<file path="src/rtl/universal_shift_reg_if.sv">
// Bus bundle for the universal shift register: control, serial/parallel data in,
// and the registered contents with their serial and counter decodes out.
interface universal_shift_reg_if #(
  parameter int WIDTH = 8
);
  localparam int CW = $clog2(WIDTH + 1);

  logic             en;
  logic [1:0]       mode;
  logic             sin_msb;
  logic             sin_lsb;
  logic [WIDTH-1:0] pin;
  logic [WIDTH-1:0] q;
  logic             sout_r;
  logic             sout_l;
  logic [CW-1:0]    cnt;
  logic             full;

  modport master (
    output en, mode, sin_msb, sin_lsb, pin,
    input  q, sout_r, sout_l, cnt, full
  );

  modport slave (
    input  en, mode, sin_msb, sin_lsb, pin,
    output q, sout_r, sout_l, cnt, full
  );
endinterface

</file>
<file path="src/rtl/universal_shift_reg.sv">
// Universal shift register: hold, bidirectional serial shift, parallel load, with a
// saturating shift counter that flags a complete word shifted since the last load.
module universal_shift_reg #(
  parameter int               WIDTH     = 8,
  parameter logic [WIDTH-1:0] RESET_VAL = {WIDTH{1'b0}}
) (
  input logic                  clk,
  input logic                  rst_n,
  universal_shift_reg_if.slave bus
);
  localparam int            CW      = $clog2(WIDTH + 1);
  localparam logic [CW-1:0] CNT_MAX = CW'(WIDTH);

  typedef enum logic [1:0] {
    MODE_HOLD  = 2'b00,
    MODE_RIGHT = 2'b01,
    MODE_LEFT  = 2'b10,
    MODE_LOAD  = 2'b11
  } modeE;

  logic [WIDTH-1:0] qReg;
  logic [CW-1:0]    cntReg;
  logic             cntSat;

  assign cntSat = (cntReg == CNT_MAX);

  // Reset wins over enable, which wins over mode; holding never samples the data inputs.
  always_ff @(posedge clk) begin
    if (!rst_n) begin
      qReg   <= RESET_VAL;
      cntReg <= '0;
    end else if (bus.en) begin
      case (modeE'(bus.mode))
        MODE_HOLD: begin
          qReg   <= qReg;
          cntReg <= cntReg;
        end
        MODE_RIGHT: begin
          qReg   <= {bus.sin_msb, qReg[WIDTH-1:1]};
          cntReg <= cntSat ? cntReg : cntReg + 1'b1;
        end
        MODE_LEFT: begin
          qReg   <= {qReg[WIDTH-2:0], bus.sin_lsb};
          cntReg <= cntSat ? cntReg : cntReg + 1'b1;
        end
        MODE_LOAD: begin
          qReg   <= bus.pin;
          cntReg <= '0;
        end
      endcase
    end
  end

  // All outputs are decodes of registered state only.
  assign bus.q      = qReg;
  assign bus.cnt    = cntReg;
  assign bus.full   = cntSat;
  assign bus.sout_r = qReg[0];
  assign bus.sout_l = qReg[WIDTH-1];
endmodule

</file>
<file path="src/flat_wrapper.sv">
// flat-port wrapper written by rule: the top's interface ports become plain ports
module universal_shift_reg_flat 
#(
  parameter int               WIDTH     = 8,
  parameter logic [WIDTH-1:0] RESET_VAL = {WIDTH{1'b0}}
)
  (clk, rst_n, bus_en, bus_mode, bus_sin_msb, bus_sin_lsb, bus_pin, bus_q, bus_sout_r, bus_sout_l, bus_cnt, bus_full);
  universal_shift_reg_if #(.WIDTH(WIDTH)) bus_i ();
  input logic clk;
  input logic rst_n;
  input wire logic [$bits(bus_i.en)-1:0] bus_en;
  input wire logic [$bits(bus_i.mode)-1:0] bus_mode;
  input wire logic [$bits(bus_i.sin_msb)-1:0] bus_sin_msb;
  input wire logic [$bits(bus_i.sin_lsb)-1:0] bus_sin_lsb;
  input wire logic [$bits(bus_i.pin)-1:0] bus_pin;
  output wire logic [$bits(bus_i.q)-1:0] bus_q;
  output wire logic [$bits(bus_i.sout_r)-1:0] bus_sout_r;
  output wire logic [$bits(bus_i.sout_l)-1:0] bus_sout_l;
  output wire logic [$bits(bus_i.cnt)-1:0] bus_cnt;
  output wire logic [$bits(bus_i.full)-1:0] bus_full;
  assign bus_i.en = bus_en;
  assign bus_i.mode = bus_mode;
  assign bus_i.sin_msb = bus_sin_msb;
  assign bus_i.sin_lsb = bus_sin_lsb;
  assign bus_i.pin = bus_pin;
  assign bus_q = bus_i.q;
  assign bus_sout_r = bus_i.sout_r;
  assign bus_sout_l = bus_i.sout_l;
  assign bus_cnt = bus_i.cnt;
  assign bus_full = bus_i.full;
  universal_shift_reg #(.WIDTH(WIDTH), .RESET_VAL(RESET_VAL)) u_core (.clk(clk), .rst_n(rst_n), .bus(bus_i));
endmodule
</file>
<file path="config.mk">
export PLATFORM = ihp-sg13g2
export DESIGN_NAME = universal_shift_reg_flat
export DESIGN_NICKNAME = d
export VERILOG_FILES = /design/src/rtl/universal_shift_reg_if.sv /design/src/rtl/universal_shift_reg.sv /design/src/flat_wrapper.sv
export SDC_FILE = /design/constraint.sdc
export NUM_CORES = 1
export LEC_CHECK = 0
export ABC_AREA = 1
export BUFFER_PORTS_ARGS = -buffer_cell sg13g2_buf_2
export CAP_MARGIN = 0
export CORE_AREA = 22 22 91 94
export DETAILED_ROUTE_END_ITERATION = 8
export DIE_AREA = 0 0 113 116
export PLACE_DENSITY_LB_ADDON = 0.3
export REMOVE_ABC_BUFFERS = 1
export SYNTH_ARGS = -nofsm -noshare
export SYNTH_HDL_FRONTEND = slang
export SYNTH_SLANG_ARGS = --single-unit
</file>
<file path="constraint.sdc">
create_clock -name clk -period 0.8 [get_ports clk]
set_input_delay 0.04 -clock clk [delete_from_list [all_inputs] [get_ports clk]]
set_output_delay 0.04 -clock clk [all_outputs]
set_load 0.02 [all_outputs]
</file>
Word-level counts from Yosys, hierarchy flattened --
Index checks and enable logic that the tools add are counted.
Storage, ports and cells: flip-flop bits (word level) 12, input port bits 15, output and inout bits 15, logic and storage cells 16
Operators by class: add/subtract/negate cells 1, equality and inequality tests 5, multiplexer cells 3, bitwise gates (word level) 1, reduce and logical (&&, ||, !) cells 4
Operator list (count):
- 8-bit one-hot mux with 3 select lines | 1
- 4-bit one-hot mux with 2 select lines | 1
- 4-bit by 1-bit adder with 4-bit output, second input constant | 1
- 2-bit == test, second input constant | 2
- 4-bit == test, second input constant | 1
- 4-bit two-way mux | 1
- 3-bit AND reduction | 1
- 2-bit by 1-bit == test with 1-bit output, second input constant | 1
- 2-bit zero test | 1
- 2-bit inequality test, second input constant | 1
- 2-bit AND reduction | 1
- 2-bit OR reduction | 1
- 1-bit NOT | 1

Logic depth before layout (Yosys ltp) --
Gate-level depths: netlist of the first run.
depth in word-level cells 4, mapped depth 9, mapped depth without buffers 9

Least setup slack after synthesis of the first run --
OpenSTA, ideal clock, no wires.
kind register to register, start register u_core.cntReg[0] (netlist: u_core.bus.cnt[0]), end register u_core.cntReg[3] (netlist: u_core.bus.cnt[3]), setup time 120 ps, arrival time 772 ps, setup slack -91 ps, stages on the path, launching flop included 10, clock period less this slack 891 ps, cells stage by stage dfrbpq_1 > inv_1 > nand2_2 > nor2_2 > nand2_1 > nand2_2 > inv_2 > nor2_1 > nor2_1 > nor2b_1
Between the ends: word-level cells in the longest chain between the ends 3, elaborated cells between the ends (all ways) 6, classes of those cells add/sub (1); eq/ne (2); mux (2); reduce/logical (1)
RTL lines:
- start, declared | RTL line universal_shift_reg.sv:22 | logic [CW-1:0] cntReg;
- start signal, assigned | RTL line universal_shift_reg.sv:36 | cntReg <= cntReg;
- start signal, assigned | RTL line universal_shift_reg.sv:40 | cntReg <= cntSat ? cntReg : cntReg + 1'b1;
- start signal, assigned | RTL line universal_shift_reg.sv:44 | cntReg <= cntSat ? cntReg : cntReg + 1'b1;
- 4-bit == test | RTL line universal_shift_reg.sv:25 | assign cntSat = (cntReg == CNT_MAX);
- via bus_full | RTL line flat_wrapper.sv:20 | output wire logic [$bits(bus_i.full)-1:0] bus_full;
- 2-bit inequality test (no line)
- 3-bit AND reduction (no line)
The timed path passes the listed nets, and every way through them passes these cells. The select of a mux whose other input is x is not followed. A chain may end at the register's enable or synchronous reset.

Worst setup path in the final report of the first run --
start register u_core.cntReg[0] (netlist: u_core.bus.cnt[0]), end register u_core.cntReg[3] (netlist: u_core.bus.cnt[3])
Between the ends: word-level cells in the longest chain between the ends 3, elaborated cells between the ends (all ways) 6, classes of those cells add/sub (1); eq/ne (2); mux (2); reduce/logical (1)
RTL lines (RTL line):
- 4-bit by 1-bit adder with 4-bit output / 4-bit == test (equally long branches) | universal_shift_reg.sv:40, universal_shift_reg.sv:44, universal_shift_reg.sv:25
- 4-bit two-way mux / 2-bit inequality test (equally long branches)
- 4-bit one-hot mux with 2 select lines / 3-bit AND reduction (equally long branches)
Several ways; a longest one is shown, not always the timed one. The select of a mux whose other input is x is not followed.

==> summary.txt, run 1 <==
Power
  – Leakage: 174 nW
  – Worst vdd ir: 6.73 mV
  – Clock power share: 0.152
  – Pwr Density: 691 nW/µm²
  – Comb pwr share: 0.185
  – Int Pwr: 1.03 mW
  – Switching share of total power: 0.220
  – Sequential share of power: 0.663
  – Switching power: 291 µW

CTS
  – Max Root-Sink Buffers: 2
  – Total CTS buffers: 3
  – Clock root buffer: buf_2
  – H-tree depth: 1
  – Clock slew at reported path FFs: 0.07 ns
  – Clock Sinks: 12
  – Worst-Skew Late Latency: 0.17 ns
  – CTS tree: built

Hold path
  – Worst min path class: in -> reg
  – Hold depth: 3

Global route
  – Initial antenna violation count: 0
  – Metal4 Resource Use GR: 0.00178
  – Pin count of the biggest net entering global routing: 9
  – First-pass GRT wire length: 5.28 mm
  – GRT Util Overall: 0.0368
  – Vias in the first global route: 859
  – Grt total ovfl: 0
  – Top Usage Layer GRT: Metal2
  – Grt Metal2 use: 0.0901
  – GRT Metal3 Usage: 0.0587

Floorplan
  – Num rows: 18
  – Initial Util: 0.291
  – Core ar.: 4670 µm²
  – Die width: 113 µm
  – Die Ht: 116 µm
  – Die area: 13,100 µm²
  – Number of I/O pins: 30
  – Tap Count: 0

Place
  – Place WS: -0.0425 ns
  – DPL Wire Length: 2.75 mm
  – Port Buffers: 29
  – RD Place Congestion: 0.547

Routing
  – Routed Antenna Nets: 0
  – Metal4 wire length: 55 µm
  – Metal2 WL: 1.86 mm
  – DRC: 0
  – Vias/cell: 5.17
  – Total Wirelength: 3.43 mm
  – Pre-antenna DRT Iters: 4
  – Wire per inst: 21.8 µm
  – Starting DRT DRC Count: 45
  – Via count: 812
  – Metal3 wire length: 1.52 mm

Timing
  – Hold WS: 0.0546 ns
  – Slew headroom: 0.932
  – Final min period: 0.824 ns
  – Setup violations, final: 3
  – Pins over their fanout limit: 0
  – Slew @ Worst Pin: 0.170 ns
  – Highest clock rate: 1210 MHz
  – Fin crit share: 1.03
  – RSZ-0062 raised after global routing: yes
  – Max-slew violations: 0
  – Worst setup margin: -0.0240 ns
  – Final hold viol count: 0
  – Final Skew: 0.000935 ns

Critical path
  – Critical Path End: u_core.bus.cnt[3]
  – Critical Path RT: 0.86 ns
  – Worst setup SP type: flip-flop
  – WS Path Type: reg -> reg
  – Crit Reg-Reg Startpoint: u_core.bus.cnt[0]
  – RR Endpoint: u_core.bus.cnt[3]
  – Setup crit start: u_core.bus.cnt[0]
  – Critical Path End Type: flip-flop
  – Critical path arrival: 0.88 ns
  – R2R depth: 9
  – Worst R2R Setup Slack: -0.02 ns
  – Crit-path max FO: 5

Synthesis
  – Seq/Total Area, Yosys: 0.432
  – Netlist cell types: 18
  – Synth Register Bits: 12
  – Post-Syn Area: 1360 µm²
  – Synthesized area per cell: 13.7 µm²
  – Yosys warns: 1
  – Post-Syn Instances: 99

Cells and area
  – Final net count: 174
  – Share of layout cells above drive strength 1: 0.401
  – N_diodes: 0
  – Area Growth Syn to Fin: 40.5%

Run
  – Max-cap violations: 0

Status
  – Failing checks: negative setup slack
  – Outcome: finished with violations
[cells in the final DEF (no fill, tap or decap), types with 4 or more instances in the layout]
cell,synthesis,layout
nand2_1,24,21
buf_2,0,35
o21ai_1,10,10
tiehi,1,12
buf_1,3,13
nor2_2,4,8
a221oi_1,8,8
dfrbpq_1,12,10
nand2_2,4,7
inv_2,2,4
nor2_1,14,10
[power by group through the flow]
stage	Sequential (mW)	Clock, mW	Combinational [mW]
after detailed placement	0.889	0	0.220
after floorplan	0.911	0	0.0870
final	0.876	0.201	0.244
after CTS	0.873	0.210	0.232
after global routing	0.877	0.231	0.267
after global placement	0.887	0	0.216
[logic make-up (layout without fill, tap and decap cells)]
group / count (synthesis) / count (layout) / share of synthesized area
AOI/OAI and AO/OA: 22 / 22 / 0.183
xor gates and xnor gates: 1 / 1 / 0.0107
buffers and inverters: 13 / 60 / 0.0760
DFF: 12 / 12 / 0.432
other: 1 / 12 / 0.00533
and+or+nand+nor: 50 / 50 / 0.293
[registers in the layout (all words and copies together), names as in the netlist]
signal / count
u_core.bus.cnt: 4
u_core.bus.q: 8
[critical path: stages (launching register included)]
cell and delay [ns]:
dfrbpq_2 0.22, inv_2 0.04, nand2_2 0.06, nor2_2 0.08, nand2_2 0.06, nand2_2 0.08, inv_4 0.05, nor2_2 0.05
nor2_2 0.03, nor2b_1 0.04
[per-layer routing]
layer,share of wire,vias to the layer above
Metal5,0.00029,-
Metal4,0.016,2
Metal3,0.44,11
Metal2,0.54,357
Metal1,-,442
[worst min-delay path by stage]
| stage | startpoint | to |
|---|---|---|
| 6_report | rst_n | u_core.bus.q[2] |
| 5_1_grt | rst_n | u_core.bus.q[2] |
| 4_1_cts | rst_n | u_core.bus.q[2] |
| 3_5_place_dp | rst_n | u_core.bus.q[2] |
| 3_3_place_gp | rst_n | u_core.bus.q[0] |
| 2_1_floorplan | rst_n | u_core.bus.cnt[1] |
[area by class of cell]
cell class,instances,area [µm²]
Inverter,9,67.1
Multi-Input combinational cell,73,693
Tie cell,12,87.1
Clock buffer,3,27.2
Timing Repair Buffer,48,446
Fill cell,336,2760
Sequential cell,12,591
[stage by stage]
| step | setup TNS [ns] | std cells | instance area [µm²] | power (mW) | util |
|---|---|---|---|---|---|
| 3_3_place_gp | 0 | 149 | 1770 | 1.10 | 0.379 |
| 3_5_place_dp | -0.0702 | 149 | 1770 | 1.11 | 0.379 |
| 2_1_floorplan | -0.264 | 106 | 1400 | 0.998 | - |
| 5_1_grt | -0.371 | 157 | 1910 | 1.38 | 0.409 |
| 4_1_cts | 0 | 156 | 1850 | 1.31 | 0.397 |
| 6_report | -0.0597 | 157 | 1910 | 1.32 | 0.409 |
[cells in the mapped netlist]
cell type / instances / area, µm²
xor2_1: 1 / 14.5
inv_2: 2 / 14.5
nor2_1: 14 / 102
nand3_1: 2 / 18.1
tiehi: 1 / 7.26
buf_8: 1 / 23.6
a21oi_1: 3 / 27.2
nor2b_1: 2 / 18.1
nand2_2: 4 / 43.5
o21ai_1: 10 / 90.7
buf_1: 3 / 21.8
nor2_2: 4 / 43.5
a221oi_1: 8 / 116
dfrbpq_1: 12 / 588
inv_4: 1 / 10.9
nand2_1: 24 / 174
inv_1: 6 / 32.7
a21oi_2: 1 / 14.5
[what timing repair did]
action,in CTS,in global routing
hold buffers,0,0
gates resized for setup,9,10
setup endpoints to repair,4,5
pin swaps,2,6
setup buffers,4,1
No activity file was read; power rests on OpenSTA's default activity.
==> run 2, diff against run 1 <==
- CORE_AREA: 22 22 91 94 -> 18 18 87 90
- DIE_AREA: 0 0 113 116 -> 0 0 105 108
==> run 2 against run 1 <==
Effect of this change:
- clock-buffer cell count unchanged
- clock power about the same
- flip-flop and latch count stayed put
- worst hold slack better by 0.017 ns
- the run still ends with negative setup slack unresolved
- sequential power about the same
- critical path type unchanged
- non-clock buffer count rose by 3
- register-to-register slack got worse by 0.03 ns
- largest power group unchanged
- via count up 2.8%
- setup slack lost 0.028 ns
==> summary.txt, run 2 (synthesis gave the netlist of run 1 again) <==
Cells and area
  – Area Growth Syn to Fin: 39.9%
  – N_diodes: 0
  – Most common cell after layout, fill and taps aside: buf_2
  – Share of layout cells above drive strength 1: 0.381
  – Fin area: 1900 µm²
  – Max reg flops: 8
  – Final net count: 177
  – Core Util, Final: 0.408
  – Fill cells: 320
  – Most frequent cells in the layout: buf_2, nand2_1, buf_1

Critical path
  – WS Path Type: reg -> reg
  – Most used cell, CP: nand2_2
  – Worst path slowest cell: dfrbpq_1
  – Crit-path max FO: 5
  – Critical path's largest stage delay: 0.20 ns
  – Critical Path End Type: flip-flop
  – Critical path cell sequence: inv_2 -> nand2_2 -> nor2_2 -> nand2_2 -> nand2_2 -> buf_1 -> o21ai_1 -> nor2_1
  – Critical Path RT: 0.85 ns
  – Worst setup SP type: flip-flop
  – Worst R2R Setup Slack: -0.05 ns
  – Critical path arrival: 0.90 ns

Routing
  – Pre-antenna DRT Iters: 4
  – Starting DRT DRC Count: 47
  – DRC: 0
  – Vias/cell: 5.22
  – Via count: 835
  – Metal3 wire length: 1.46 mm
  – Metal4 wire length: 202 µm
  – Total Wirelength: 3.37 mm
  – Metal2 WL: 1.70 mm
  – Routed Antenna Nets: 0
  – Wire per inst: 21.1 µm

Global route
  – GRT Util Overall: 0.0407
  – First-pass GRT wire length: 5.08 mm
  – Grt total ovfl: 0
  – Initial antenna violation count: 0
  – Vias in the first global route: 851
  – Pin count of the biggest net entering global routing: 9

CTS
  – CTS Hold Bufs: 0
  – Clock Sinks: 12
  – Worst-Skew Late Latency: 0.17 ns
  – Clock slew at reported path FFs: 0.07 ns
  – Clock root buffer: buf_2
  – Total CTS buffers: 3
  – Max Root-Sink Buffers: 2
  – CTS tree: built
  – H-tree depth: 1

Place
  – Port Buffers: 29
  – RD Place Congestion: 0.516
  – Placed Area: 1740 µm²
  – DPL Wire Length: 2.59 mm

Run
  – Max-cap violations: 0

Timing
  – Hold WS: 0.0721 ns
  – Final Skew: 0.00260 ns
  – Slew @ Worst Pin: 0.178 ns
  – Pins over their fanout limit: 0
  – Highest clock rate: 1170 MHz
  – Final hold viol count: 0
  – Final min period: 0.852 ns
  – Slew headroom: 0.929
  – Max-slew violations: 0
  – Fin crit share: 1.07
  – RSZ-0062 raised after global routing: yes
  – Setup violations, final: 4
  – Worst setup margin: -0.0523 ns

Floorplan
  – Number of I/O pins: 30
  – Die width: 105 µm
  – Die area: 11,300 µm²
  – Num rows: 18
  – Die Ht: 108 µm
  – Core ar.: 4670 µm²
  – Tap Count: 0
  – Initial Util: 0.291

Status
  – Failing checks: negative setup slack
  – Outcome: finished with violations

Power
  – Leakage: 178 nW
  – Pwr Density: 689 nW/µm²
  – Worst vdd ir: 7.20 mV

Hold path
  – Worst min path class: in -> reg
run 2: changes by cell type in the layout (fill, tap and decap cells not counted), sizes merged:
cell / change
buf: +3
run 2: worst max-delay path: cells and delay by family, from the launching register on:
| kind | cells | cell delay [ns] |
|---|---|---|
| AO/OA/AOI/OAI | 1 | 0.06 |
| buffers and inverters | 2 | 0.13 |
| flip-flops | 1 | 0.20 |
| AND/OR/NAND/NOR | 5 | 0.33 |
run 2: power breakdown:
| part | total (mW) | internal (mW) | switching, mW |
|---|---|---|---|
| clock network | 0.201 | 0.0754 | 0.126 |
| registers | 0.874 | 0.852 | 0.0215 |
| logic | 0.237 | 0.0976 | 0.139 |
run 2: cell type report:
type                       count  area [µm²]  share of cell area
timing repair buffer          51         450               0.236
inverter                       9        67.1              0.0353
sequential                    12         591               0.311
clock buffer                   3        27.2              0.0143
multi-input combinational     73         680               0.357
tie                           12        87.1              0.0458
run 2: final timing paths:
path | startpoint | endpoint | depth (start not counted)
hold reg to reg | u_core.bus.q[0] | u_core.bus.q[0] | 2
hold / removal | rst_n | u_core.bus.cnt[0] | 3
setup / recovery | u_core.bus.cnt[2] | u_core.bus.cnt[2] | 8
setup reg to reg | u_core.bus.cnt[2] | u_core.bus.cnt[2] | 8
run 2: what timing repair did:
item / CTS / global route
resized for setup: 9 / 7
setup buffers: 7 / 4
endpoints found under the setup margin: 4 / 6
gates cloned: 0 / 0
pin swaps: 4 / 7
run 2: per-stage QoR:
step	worst slack, ns	TNS (ns)	cells	total power, mW
final	-0.0523	-0.149	160	1.31
after global routing	-0.122	-0.465	160	1.37
after CTS	-0.00209	-0.00209	156	1.31
after detailed placement	-0.0523	-0.0810	146	1.10
after global placement	0.00335	0	146	1.10
after floorplan	-0.0965	-0.264	106	0.998
run 2: routing by layer:
metal	part of all wire	global-route usage	vias to the layer above
Metal3	0.43	0.0652	29
Metal2	0.50	0.0975	356
Metal5	0.00030	0	-
Metal4	0.060	0.00370	2
Metal1	-	-	448
==> run 3, diff against run 2 <==
- ABC_AREA: 1 -> 0
- CORE_AREA: 18 18 87 90 -> 24 24 92 95
- DIE_AREA: 0 0 105 108 -> 0 0 116 119
- PLACE_DENSITY_LB_ADDON: 0.3 -> not set
==> run 3 against run 2 <==
Effect of this change:
- the run now ends clean
- synthesized cell count down 10%
- first-iteration DRC count down 8.5%
- cell count down 18%
- largest cell class is now flip-flops and latches
- largest power group unchanged
==> summary.txt, run 3 <==
Timing
  – Slew headroom: 0.933
  – RSZ-0062 raised after global routing: no
  – Setup violations, final: 0
  – Final min period: 0.752 ns
  – Fin crit share: 0.940
  – Pins over their fanout limit: 0
  – Highest clock rate: 1330 MHz
  – Slew @ Worst Pin: 0.167 ns
  – Final hold viol count: 0
  – Hold WS: 0.0525 ns
  – Final Skew: 0.00303 ns
  – Setup Total Neg Slack: 0 ns
  – Max-slew violations: 0

Critical path
  – Critical Path RT: 0.85 ns
  – Worst R2R Setup Slack: 0.05 ns
  – Crit Reg-Reg Startpoint: u_core.bus.cnt[2]
  – Critical path cell sequence: nand3_1 -> or3_2 -> a21oi_1
  – R2R depth: 3
  – Worst path slowest cell: dfrbpq_1
  – WS Path Type: reg -> reg
  – CP delay by family, top: simple AND/OR/NAND/NOR gates
  – Critical path arrival: 0.80 ns
  – Worst setup SP type: flip-flop
  – RR Endpoint: u_core.bus.cnt[3]
  – Critical path buffers and inverters: 0
  – Critical path's largest stage delay: 0.23 ns
  – Crit-path max FO: 4
  – Critical Path End Type: flip-flop

CTS
  – Clock root buffer: buf_2
  – CTS tree: built
  – Max Root-Sink Buffers: 2
  – Clock slew at reported path FFs: 0.07 ns
  – H-tree depth: 1
  – Worst-Skew Late Latency: 0.17 ns
  – Clock Sinks: 12
  – Setup Buffers After CTS: 0
  – Total CTS buffers: 3

Place
  – RD Place Congestion: 0.510
  – Port Buffers: 29
  – Placed cells: 129
  – DPL Wire Length: 2.55 mm

Routing
  – Routed Antenna Nets: 0
  – Total Wirelength: 3.07 mm
  – Wire per inst: 23.2 µm
  – Via count: 706
  – DRC: 0
  – Pre-antenna DRT Iters: 4
  – Starting DRT DRC Count: 43
  – Vias/cell: 5.35

Synthesis
  – Synth top area cells: dfrbpq_1, o21ai_1, a221oi_1, nand2b_1, inv_1
  – Synth cell count leaders: o21ai_1, dfrbpq_1, inv_1
  – Seq/Total Area, Yosys: 0.444
  – Netlist cell types: 21
  – Yosys warns: 1
  – Synth area leader: dfrbpq_1
  – Synthesized area per cell: 14.9 µm²
  – Post-Syn Area: 1320 µm²
  – Most frequent cell after synthesis: o21ai_1
  – Post-synth top flop: dfrbpq_1
  – Post-Syn Instances: 89
  – Top cell type's share of synthesized area: 0.444
  – Synth Register Bits: 12

Floorplan
  – Die area: 13,800 µm²
  – Core ar.: 4600 µm²
  – Number of I/O pins: 30
  – Tap Count: 0
  – Die Ht: 119 µm
  – Die width: 116 µm
  – Num rows: 18
  – Initial Util: 0.287

Cells and area
  – Most frequent cells in the layout: buf_2, o21ai_1, tiehi
  – Most common cell after layout, fill and taps aside: buf_2
  – Max reg flops: 8
  – Area Growth Syn to Fin: 26.6%
  – Final net count: 149
  – Layout Cells excl Fill: 132
  – Share of layout cells above drive strength 1: 0.280
  – N_diodes: 0
  – Fill cells: 324

Power
  – Leakage: 186 nW
  – Switching share of total power: 0.204
  – Worst vdd ir: 8.26 mV
  – Clock power share: 0.157
  – Sequential share of power: 0.690
  – Pwr Density: 757 nW/µm²
  – Switching power: 259 µW
  – Comb pwr share: 0.153
  – Overall Power: 1.27 mW
  – Int Pwr: 1.01 mW

Global route
  – Pin count of the biggest net entering global routing: 9
  – Initial antenna violation count: 0
  – Vias in the first global route: 730
  – First-pass GRT wire length: 4.66 mm
  – GRT Util Overall: 0.0301
  – Grt total ovfl: 0

Run
  – Max-cap violations: 0

Hold path
  – Hold wc startpoint: rst_n
  – Hold depth: 3
  – Hold endpoint: u_core.bus.cnt[3]
  – Worst min path class: in -> reg

Status
  – Outcome: completed
==> run 3: changes by cell type in the layout (fill, tap and decap cells not counted), moves of 2 or more <==
cell	previous run	this run
inv_4	2	0
buf_1	15	6
nor2_1	12	2
or2_1	0	2
nand2b_1	0	8
inv_1	3	10
buf_2	38	34
nand2_2	7	0
nand3b_1	0	2
inv_2	4	0
nor2_2	6	0
nand2_1	21	3
o21ai_1	10	22
==> run 3: worst max-delay path by stage <==
stage	from	end	cells past startpoint
finish	u_core.bus.cnt[2]	u_core.bus.cnt[3]	3
global route	u_core.bus.cnt[2]	u_core.bus.cnt[3]	3
CTS	u_core.bus.cnt[0]	u_core.bus.cnt[3]	3
detailed placement	bus_mode[1]	u_core.bus.cnt[2]	5
global placement	u_core.bus.cnt[0]	u_core.bus.cnt[3]	3
floorplan	bus_mode[1]	u_core.bus.cnt[2]	3
==> run 3: cells by family (layout without fill, tap and decap cells) <==
family | after synthesis | after routing | share of synthesized area
compound gates | 33 | 33 | 0.263
simple gates | 24 | 24 | 0.171
buf+inv | 18 | 50 | 0.104
flops | 12 | 12 | 0.444
other cells | 1 | 12 | 0.00549
xor+xnor | 1 | 1 | 0.0110
==> run 3: cell type report <==
| cell class | count | area (µm²) | share of cell area |
|---|---|---|---|
| clock buffers | 3 | 27.2 | 0.0163 |
| inverters | 10 | 54.4 | 0.0325 |
| tie cells | 12 | 87.1 | 0.0520 |
| repair buffers | 37 | 325 | 0.194 |
| flip-flops and latches | 12 | 591 | 0.353 |
| multi-input cells | 58 | 590 | 0.352 |
==> run 3: what timing repair did <==
| action | 4_1_cts | 5_1_grt |
|---|---|---|
| endpoints found under the setup margin | 0 | 2 |
| gates resized for setup | 0 | 2 |
| hold buffers | 0 | 0 |
==> run 3: stage by stage <==
stage / area, µm² / setup WS [ns] / util
2_1_floorplan: 1320 / -0.0247 / -
3_3_place_gp: 1640 / 0.0572 / 0.357
3_5_place_dp: 1640 / 0.0355 / 0.357
4_1_cts: 1670 / 0.0143 / 0.363
5_1_grt: 1670 / 0.00551 / 0.364
6_report: 1670 / 0.0480 / 0.364
==> run 3: power groups by stage <==
stage / clock network, mW / logic, mW / registers, mW
global placement: 0 / 0.192 / 0.888
floorplan: 0 / 0.0714 / 0.909
CTS: 0.211 / 0.196 / 0.872
detailed placement: 0 / 0.195 / 0.890
finish: 0.199 / 0.194 / 0.874
global route: 0.225 / 0.215 / 0.878
==> run 3: layer usage <==
| metal | GRT usage | vias to the layer above | share of wire | routed length (µm) |
|---|---|---|---|---|
| Metal1 | - | 395 | - | - |
| Metal2 | 0.0797 | 307 | 0.58 | 1780 |
| Metal5 | 0 | - | 0 | 0 |
| Metal4 | 0 | 0 | 0.0085 | 26 |
| Metal3 | 0.0453 | 4 | 0.41 | 1260 |
==> run 3: worst reg2reg max path: cells and delay by family, from the launching register on <==
kind,cells,stage delay [ns]
compound gates,1,0.07
simple gates,2,0.33
flops,1,0.23
